### config.mk
export PLATFORM = asap7
export DESIGN_NAME = multdiv_sched
export DESIGN_NICKNAME = d
export VERILOG_FILES = /design/src/rtl/md_sched_pkg.sv /design/src/rtl/md_timeout_counter.sv /design/src/rtl/multdiv_sched.sv
export SDC_FILE = /design/constraint.sdc
export NUM_CORES = 1
export LEC_CHECK = 0
export ABC_CLOCK_PERIOD_IN_PS = 239
export BUFFER_PORTS_ARGS = -buffer_cell BUFx2_ASAP7_75t_R
export CORE_MARGIN = 3
export CORE_UTILIZATION = 51
export CORNER = BC
export CTS_BUF_LIST = BUFx4_ASAP7_75t_R
export CTS_CLUSTER_DIAMETER = 20
export DETAILED_ROUTE_END_ITERATION = 16
export PLACE_DENSITY = 0.8
export RECOVER_POWER = 100
export REMOVE_ABC_BUFFERS = 1
export SLEW_MARGIN = 20
export SYNTH_ARGS = -nofsm -noshare
export SYNTH_HDL_FRONTEND = slang
export SYNTH_SLANG_ARGS = --single-unit
### constraint.sdc
# times in ps, capacitances in fF
create_clock -name clock -period 239 [get_ports clock]
set_input_delay 35.85 -clock clock [delete_from_list [all_inputs] [get_ports clock]]
set_output_delay 35.85 -clock clock [all_outputs]
set_load 0.5 [all_outputs]
### src/rtl/md_sched_pkg.sv
// rtl/md_sched_pkg.sv - shared states and constants for the multdiv writeback scheduler
package md_sched_pkg;

    typedef enum logic [1:0] {
        ST_IDLE = 2'd0,
        ST_RUN  = 2'd1,
        ST_WB   = 2'd2
    } md_state_t;

    localparam logic [31:0] STATUS_MULT = 32'd4;
    localparam logic [31:0] STATUS_DIV  = 32'd5;
    localparam logic [4:0]  RSTATUS_REG = 5'd30;
    localparam logic [5:0]  TIMEOUT     = 6'd63;

    function automatic logic [31:0] status_code(input logic is_div);
        return is_div ? STATUS_DIV : STATUS_MULT;
    endfunction

endpackage

### src/rtl/md_timeout_counter.sv
// rtl/md_timeout_counter.sv - saturating RUN-cycle counter with timeout flag
module md_timeout_counter
    import md_sched_pkg::*;
(
    input  logic clock,
    input  logic reset,
    input  logic clear,
    input  logic enable,
    output logic done
);

    logic [5:0] count;

    always_ff @(posedge clock) begin
        if (reset || clear) begin
            count <= 6'd0;
        end else if (enable && (count != TIMEOUT)) begin
            count <= count + 6'd1;
        end
    end

    assign done = (count == TIMEOUT);

endmodule

### src/rtl/multdiv_sched.sv
// rtl/multdiv_sched.sv - launches mult/div ops, tracks timeout, arbitrates the regfile write port
module multdiv_sched
    import md_sched_pkg::*;
(
    input  logic        clock,
    input  logic        reset,
    input  logic        issue_valid,
    input  logic        issue_is_div,
    input  logic [4:0]  issue_rd,
    input  logic        md_ready,
    input  logic        md_exception,
    input  logic [31:0] md_result,
    input  logic        wb_pipe_en,
    input  logic [4:0]  wb_pipe_reg,
    input  logic [31:0] wb_pipe_data,
    output logic        md_start_mult,
    output logic        md_start_div,
    output logic        stall,
    output logic        ctrl_writeEnable,
    output logic [4:0]  ctrl_writeReg,
    output logic [31:0] data_writeReg,
    output logic        busy
);

    md_state_t   state;
    logic [4:0]  rd_q;
    logic        is_div_q;
    logic [4:0]  buf_reg;
    logic [31:0] buf_data;
    logic        accept;
    logic        timed_out;
    logic        grant;

    // Gating with reset keeps a start pulse from escaping while the op would be discarded.
    assign accept = (state == ST_IDLE) && issue_valid && !reset;

    md_timeout_counter u_timeout (
        .clock  (clock),
        .reset  (reset),
        .clear  (accept),
        .enable (state == ST_RUN),
        .done   (timed_out)
    );

    always_ff @(posedge clock) begin
        if (reset) begin
            state    <= ST_IDLE;
            rd_q     <= 5'd0;
            is_div_q <= 1'b0;
            buf_reg  <= 5'd0;
            buf_data <= 32'd0;
        end else begin
            case (state)
                ST_IDLE: begin
                    if (issue_valid) begin
                        rd_q     <= issue_rd;
                        is_div_q <= issue_is_div;
                        state    <= ST_RUN;
                    end
                end
                ST_RUN: begin
                    if (md_ready) begin
                        if (md_exception) begin
                            buf_reg  <= RSTATUS_REG;
                            buf_data <= status_code(is_div_q);
                            state    <= ST_WB;
                        end else if (rd_q == 5'd0) begin
                            state    <= ST_IDLE;
                        end else begin
                            buf_reg  <= rd_q;
                            buf_data <= md_result;
                            state    <= ST_WB;
                        end
                    end else if (timed_out) begin
                        buf_reg  <= RSTATUS_REG;
                        buf_data <= status_code(is_div_q);
                        state    <= ST_WB;
                    end
                end
                ST_WB: begin
                    if (!wb_pipe_en) begin
                        state <= ST_IDLE;
                    end
                end
                default: state <= ST_IDLE;
            endcase
        end
    end

    // The pipeline always wins the port; the buffered write waits for a free cycle.
    assign grant            = (state == ST_WB) && !wb_pipe_en;
    assign ctrl_writeEnable = grant || wb_pipe_en;
    assign ctrl_writeReg    = grant ? buf_reg  : wb_pipe_reg;
    assign data_writeReg    = grant ? buf_data : wb_pipe_data;

    assign md_start_mult = accept && !issue_is_div;
    assign md_start_div  = accept && issue_is_div;
    assign busy          = (state != ST_IDLE);
    assign stall         = (state != ST_IDLE) || ((state == ST_IDLE) && issue_valid);

endmodule
# Word-level counts from Yosys, hierarchy flattened
# Index checks and enable logic that the tools add are counted.
totals:
  register_bits: 51
  latch_bits: 0
  ramBits: 0
  rom_bits: 0
  out_inout_bits: 42
  word_cells: 52
  memories: 0
classes:
  add_sub_neg: 1
  n_mul: 0
  n_div: 0
  order_cmp: 0
  eq_ne: 8
  shift: 0
  n_mux: 18
  bitwise: 0
  reduce_logical: 19
ops:
  columns: ["operator", "count"]
  rows:
  - ["$mux 32", 5]
  - ["$mux 5", 5]
  - ["$mux 2", 6]
  - ["$add 6x1->6 const B", 1]
  - ["$eq 6x6->1 const B", 1]
  - ["$logic_and 1x1->1", 6]
  - ["$ne 3x3->1 const B", 2]
  - ["$ne 6x6->1 const B", 1]
  - ["$pmux 2 s3", 1]
  - ["$reduce_and 3->1", 2]
  - ["$logic_not 5->1", 1]
  - ["$ne 2x2->1 const B", 2]
  - ["$reduce_bool 2->1", 2]
  - ["$logic_not 1->1", 3]
  - ["$logic_or 1x1->1", 3]
  - ["$eq 2x1->1 const B", 1]
  - ["$eq 2x2->1 const B", 1]
  - ["$logic_not 2->1", 1]
  - ["$reduce_and 2->1", 1]
  - ["$mux 1", 1]

# Depth between registers and ports, before layout
# Gate-level depths: netlist of run 1.
depth:
  ltp_word: 5
  depth_mapped: 6
  mapped_depth_nobuf: 4

# Hierarchy
# A second synthesis of run 1 with hierarchy kept.
hier_totals:
  hier_cells: 363
  area_unflattened_um2: 43.667
by_module_without_submodules:
  columns: ["module", "n_inst", "cells_each", "area_per_inst_um2", "seq_area_each_um2"]
  rows:
  - ["multdiv_sched", 1, 329, 39.191, 13.122]
  - ["md_timeout_counter", 1, 34, 4.476, 1.750]

# Worst setup path before layout of run 1
# Ideal clock, no wire load.
synth_timing:
  kind: "register to output"
  start: "register state[0]"
  end: "output port data_writeReg[10]"
  t_arrival_ps: 161.5
  required_time_ps: 203.2
  path_slack_ps: 41.7
  stages_incl_launch_ff: 7
  path_buffers: 2
  cell_sequence: "DFFHQNx1 -> INVx1 -> OR3x1 -> BUFx3 -> BUFx2 -> NAND2x1 -> OAI21x1"
synth_via:
  elab_chain_cells: 3
synth_rtl:
  columns: ["element", "line", "rtl"]
  rows:
  - ["start: declaration", "multdiv_sched.sv:25", "md_state_t state;"]
  - ["start signal: assignment", "multdiv_sched.sv:47", "state <= ST_IDLE;"]
  - ["start signal: assignment", "multdiv_sched.sv:58", "state <= ST_RUN;"]
  - ["start signal: assignment", "multdiv_sched.sv:66", "state <= ST_WB;"]
  - ["$eq 2x2->1", "multdiv_sched.sv:91", "assign grant = (state == ST_WB) && !wb_pipe_en;"]
  - ["$logic_and 1x1->1", "multdiv_sched.sv:91", null]
  - ["$mux 32", "multdiv_sched.sv:94", "assign data_writeReg = grant ? buf_data : wb_pipe_data;"]
  - ["end: declaration", "multdiv_sched.sv:21", "output logic [31:0] data_writeReg,"]
# No other way between the ends.

# Final worst setup path of run 1
layout_timing:
  start: "register state[0]"
  end: "output port data_writeReg[18]"
# The elaborated chain is that of the path after synthesis.

==> impl_metrics.json, run 1 <==
{
  "initial_core_util_pct": 53.4,
  "regMostFlops": "buf_data",
  "finClkSkew_ps": 2.44,
  "yosysSeqAreaShare_pct": 33.9,
  "rows": 33,
  "layout_commonest_cell": "BUFx2",
  "crit_chain": "INVx2 > OR3x2 > BUFx3 > BUFx12f > NAND2x1 > OAI21x1 > BUFx2",
  "worstPathRequired_ps": 203,
  "cp_max_fo": 22,
  "reg2reg_from": "u_timeout.count[1]",
  "routed_wl_um": 1210,
  "drive_gt1_share_pct": 43.0,
  "power.density_nw_per_um2": 11700,
  "rsz0062_at_grt": "yes",
  "final_util_pct": 67.1,
  "peakVddDrop_uv": 4470,
  "fin_nets": 561,
  "core_sq_um": 82.3,
  "grt_pass1_vias": 3440,
  "ys_ff_latch": 51,
  "min-delay-path-class": "primary input to flop",
  "final_cell_mix": "BUFx2, OAI21x1, INVx1, DFFHQNx1, OR5x1",
  "largest_reg_flops": 32,
  "cts_buffers": 5,
  "cp-start-kind": "flop",
  "yosysUniqueCellTypes": 26,
  "synthCells": 363,
  "clk_pin_slew_ps": 20,
  "drcViolationCount": 0,
  "max_slew_margin_pct": 62.7,
  "via_per_inst": 6.72,
  "fin_crit_sh_pct": 97.9,
  "place_congestion": 0.525,
  "numPortBuffers": 122,
  "regToRegSetupSlack_ps": 21,
  "max_freq_mhz": 4270,
  "fin_setup_tns_ps": 0,
  "status": "complete, no violations",
  "dp_hpwl_um": 964,
  "crit_path_end_kind": "output pin",
  "diodes": 0,
  "maxCapViolations": 0,
  "slew_viol_final": 0,
  "grt_max_degree": 39,
  "avgRoutedWirePerCell_um": 2.21,
  "vias": 3674,
  "worstSkewPairLatency_ps": 43,
  "worstHoldStart": "issue_rd[1]",
  "crit_family": "buffers and inverters",
  "syn_area_sq_um": 43.9,
  "ioPinCount": 123,
  "p_leak_nw": 34.8,
  "dr.pass1.iters": 4,
  "top_regs": "buf_data: 32 flops, u_timeout.count: 6 flops",
  "whs_ps": 4.20,
  "drt_iter0_drc": 79,
  "cts-root-buf": "BUFx4",
  "grt_overflow": 0,
  "finalSetupViolCount": 0,
  "htreeDepth": 2,
  "cpPeakStageDelay_ps": 44,
  "worstMarginPinSlew_ps": 119,
  "cts_buffer_depth": 2,
  "ant_nets": 0,
  "area_growth_pct": 25.7,
  "synth_warnings": 1,
  "avgSynthCellArea_sq_um": 0.121,
  "cp_slowest_cell": "DFFHQNx1",
  "arrival_ps": 198,
  "die-area_sq_um": 233,
  "reg2regPathDepth": 5,
  "die_y_um": 15.3,
  "regToRegEndpoint": "buf_data[11]",
  "grt_pass1_wl_um": 1800,
  "track_usage_pct": 6.01,
  "fp.dieW_um": 15.3,
  "cp_num_buf_inv": 4,
  "whs_path_depth": 2,
  "period_minus_slack_ps": 234,
  "cts.sinks": 51,
  "cts_tree": "done",
  "crit_type": "flop to output pin",
  "finalHoldViolCount": 0,
  "hold_end": "rd_q[1]"
}
==> report_power, final <==
| group | internal, W | leakage (nW) | switching, W |
|---|---|---|---|
| Combinational | 0.0000722 | 25.9 | 0.0000743 |
| Sequential | 0.000332 | 8.38 | 0.00000602 |
| Clock | 0.0000632 | 0.522 | 0.000101 |
==> final cells by class <==
cell class                      count  area (sq um)
Clock buffer                        6         0.612
Clock inverter                      2         0.117
Fill cell                         486          27.1
Inverter                           52          2.29
Multi-Input combinational cell    228          24.0
Sequential cell                    51          14.9
Tap cell                           66          1.92
Timing Repair Buffer              142          11.3
==> through the flow <==
stage / setup WS, ps / total power [W] / area (sq um) / std cells
6_report: 5.02 / 0.000648 / 55.2 / 547
5_1_grt: -3.05 / 0.000667 / 55.2 / 547
4_1_cts: -1.12 / 0.000648 / 54.2 / 542
3_5_place_dp: 32.1 / 0.000495 / 53.3 / 533
3_3_place_gp: 36.5 / 0.000494 / 53.3 / 533
2_1_floorplan: -129 / 0.000427 / 41.0 / 331
==> cell families (layout without fill, tap and decap cells) <==
logic type             Yosys count  after routing  share of synthesized area, %
AND/OR/NAND/NOR                133            133                          29.2
AO/OA/AOI/OAI                   94             94                          24.8
buffers and inverters           84            202                          11.8
flip-flops                      51             51                          33.9
XOR/XNOR                         1              1                         0.365
==> cells in the mapped netlist <==
cell type,count,area [sq um]
BUFx4f,1,0.117
DFFHQNx1,51,14.9
AOI211x1,1,0.175
AND2x2,4,0.350
NOR2x1,7,0.612
OR5x1,36,4.20
AO21x1,9,0.787
OR2x2,34,2.97
BUFx12f,2,0.525
BUFx3,6,0.525
AOI21x1,2,0.233
AND3x1,6,0.525
OAI21x1,64,7.46
AO22x1,5,0.656
NOR3x1,1,0.160
OR4x1,1,0.102
BUFx2,22,1.60
XNOR2x2,1,0.160
OA31x2,1,0.219
BUFx6f,1,0.146
AND4x1,3,0.306
OA211x2,8,0.933
OR3x1,4,0.350
OA21x2,4,0.408
NAND2x1,37,3.24
INVx1,52,2.27
==> timing repair <==
item	CTS	global route
pin swaps	1	1
endpoints found under the setup margin	33	36
gates cloned	0	2
resized for setup	1	12
setup buffers	1	3
hold buffers	0	0
==> how the worst max path moves through the flow <==
stage	startpoint	end	slack [ps]	depth (start not counted)
after global routing	state[0]	data_writeReg[13]	-3	7
after global placement	state[0]	data_writeReg[24]	36	6
after CTS	state[0]	data_writeReg[9]	-1	6
final	state[0]	data_writeReg[18]	5	7
after floorplan	state[0]	ctrl_writeReg[0]	-129	4
after detailed placement	state[0]	data_writeReg[9]	32	6
==> metal layers <==
| layer | vias to the layer above | track usage [%] | wire length [um] |
|---|---|---|---|
| M7 | - | 0 | 0 |
| M6 | 0 | 0 | 0 |
| M5 | 0 | 3.55 | 127 |
| M4 | 69 | 4.56 | 198 |
| M3 | 262 | 9.84 | 480 |
| M2 | 1869 | 12.0 | 404 |
| M1 | 1474 | - | - |
Note: power is estimated with default switching activity, not from simulation.
==> run 2, diff against run 1 <==
--- a/config.mk
+++ b/config.mk
@@ -8,12 +8,12 @@
 export ABC_CLOCK_PERIOD_IN_PS = 239
 export BUFFER_PORTS_ARGS = -buffer_cell BUFx2_ASAP7_75t_R
 export CORE_MARGIN = 3
-export CORE_UTILIZATION = 51
+export CORE_UTILIZATION = 53
 export CORNER = BC
 export CTS_BUF_LIST = BUFx4_ASAP7_75t_R
 export CTS_CLUSTER_DIAMETER = 20
 export DETAILED_ROUTE_END_ITERATION = 16
-export PLACE_DENSITY = 0.8
+export PLACE_DENSITY = 0.82
 export RECOVER_POWER = 100
 export REMOVE_ABC_BUFFERS = 1
 export SLEW_MARGIN = 20
==> run 2 against run 1 <==
  * The run now ends with setup timing unresolved
  * Wire length is 2.1% higher
  * Worst setup slack worse by 8.8 ps
  * Via count down 0.52%
  * Design area grew 1.1%
  * Critical path type unchanged
==> impl_metrics.json, run 2 (synthesized netlist as in run 1, its figures left out) <==
{
  "status": "complete, but fails checks",
  "violations": "setup timing",
  "stdcell_count": 544,
  "peakVddDrop_uv": 3640,
  "cp_max_fo": 26,
  "worstMarginPinSlew_ps": 108,
  "htreeDepth": 2,
  "cpPeakStageDelay_ps": 44,
  "ctsHoldBuffers": 0,
  "finalSetupViolCount": 5,
  "drive_gt1_share_pct": 45.4,
  "rsz0062_at_grt": "yes",
  "fin_nets": 560,
  "cts-root-buf": "BUFx4",
  "regToRegSetupSlack_ps": 18,
  "finalHoldViolCount": 0,
  "setup_slack_ps": -3.74,
  "grt_max_degree": 38,
  "worstPathRequired_ps": 203,
  "whs_path_depth": 2,
  "pre_cts_ws_ps": 36.0,
  "worstSkewPairLatency_ps": 44,
  "cts_buffer_depth": 2,
  "vias": 3655,
  "grt_pass1_wl_um": 1810,
  "final_util_pct": 71.2,
  "dp_hpwl_um": 977,
  "clk_pin_slew_ps": 21,
  "routed_wl_um": 1240,
  "grt_pass1_vias": 3457,
  "rows": 32,
  "max_freq_mhz": 4120,
  "dr.pass1.iters": 4,
  "die_y_um": 15.1,
  "drt_iter0_drc": 112,
  "drcViolationCount": 0,
  "max_slew_margin_pct": 66.2,
  "reg2regPathDepth": 5,
  "largest_reg_flops": 32,
  "slew_viol_final": 0,
  "crit_type": "flop to output pin",
  "diodes": 0,
  "period_minus_slack_ps": 243,
  "fin_setup_tns_ps": -14.6,
  "regMostFlops": "buf_data",
  "total_power_w": 0.000653,
  "grt_overflow": 0,
  "layout_commonest_cell": "BUFx2",
  "multi_input_area_sq_um": 24.7,
  "cp-start-kind": "flop",
  "p_leak_nw": 35.6,
  "ant_nets": 0,
  "via_per_inst": 6.72,
  "ioPinCount": 123,
  "numPortBuffers": 122,
  "cts.sinks": 51,
  "maxCapViolations": 0,
  "die-area_sq_um": 228,
  "cts_buffers": 5,
  "place_congestion": 0.527,
  "min-delay-path-class": "primary input to flop",
  "cp_slowest_cell": "DFFHQNx1",
  "initial_core_util_pct": 56.0,
  "avgRoutedWirePerCell_um": 2.27,
  "top_regs": "buf_data: 32 flops, u_timeout.count: 6 flops",
  "power.density_nw_per_um2": 11700,
  "crit_path_end_kind": "output pin",
  "fin_crit_sh_pct": 102,
  "area_growth_pct": 27.1,
  "fillers": 411,
  "cts_tree": "done",
  "place_inst": 531,
  "arrival_ps": 207,
  "fp.dieW_um": 15.1,
  "register_area_sq_um": 14.9,
  "final_cell_mix": "BUFx2, OAI21x1, INVx1, DFFHQNx1, OR5x1",
  "core_sq_um": 78.4,
  "crit_chain": "INVx2 > OR3x2 > BUFx10 > NAND2x1 > OAI21x1 > BUFx2",
  "track_usage_pct": 6.17,
  "finClkSkew_ps": 2.67
}
==> run 2: worst max-delay path, delay by kind of cell (launching register included) <==
| kind | cells | cell delay [ps] |
|---|---|---|
| buffers and inverters | 3 | 50 |
| AND/OR/NAND/NOR | 2 | 49 |
| flip-flops | 1 | 44 |
| AO/OA/AOI/OAI | 1 | 9 |
==> run 2: final timing paths <==
kind | to | startpoint
setup / recovery | data_writeReg[30] | state[0]
hold / removal | rd_q[2] | issue_rd[2]
setup reg to reg | buf_data[24] | u_timeout.count[0]
hold reg to reg | rd_q[2] | rd_q[2]
==> run 2: area by class of cell <==
cell class,instances,area share [%]
clock buffer,6,1.10
clock inverter,2,0.209
inverter,52,4.10
multi-input combinational,228,44.3
sequential,51,26.7
tap,64,3.34
timing repair buffer,141,20.3
==> run 2: power by group <==
part,leakage (nW),switching (W),internal [W]
combinational,26.7,0.0000764,0.0000736
clock,0.522,0.000102,0.0000632
sequential,8.38,0.00000612,0.000332
==> run 2: what timing repair did <==
item / in CTS / in global routing
gates cloned: 0 / 2
gates resized for setup: 5 / 27
setup buffers: 0 / 3
endpoints found under the hold margin: 0 / 0
endpoints found under the setup margin: 34 / 36
pin swaps: 0 / 6
==> run 2: per-stage QoR <==
stage                     instance area, sq um  hold slack (ps)
final                                     55.8             3.76
after global routing                      55.8             2.82
after CTS                                 54.1             3.51
after detailed placement                  53.2             46.2
after global placement                    53.2             45.9
after floorplan                           41.0             31.1
==> run 2: metal layers <==
layer  up-vias  GRT usage (%)  part of all wire [%]  wire, um
M7           -              0                     0         0
M6           0              0                     0         0
M5           0           3.70                    10       123
M4          64           4.77                    17       214
M3         238           9.45                    38       469
M2        1881           12.9                    35       429
M1        1472              -                     -         -
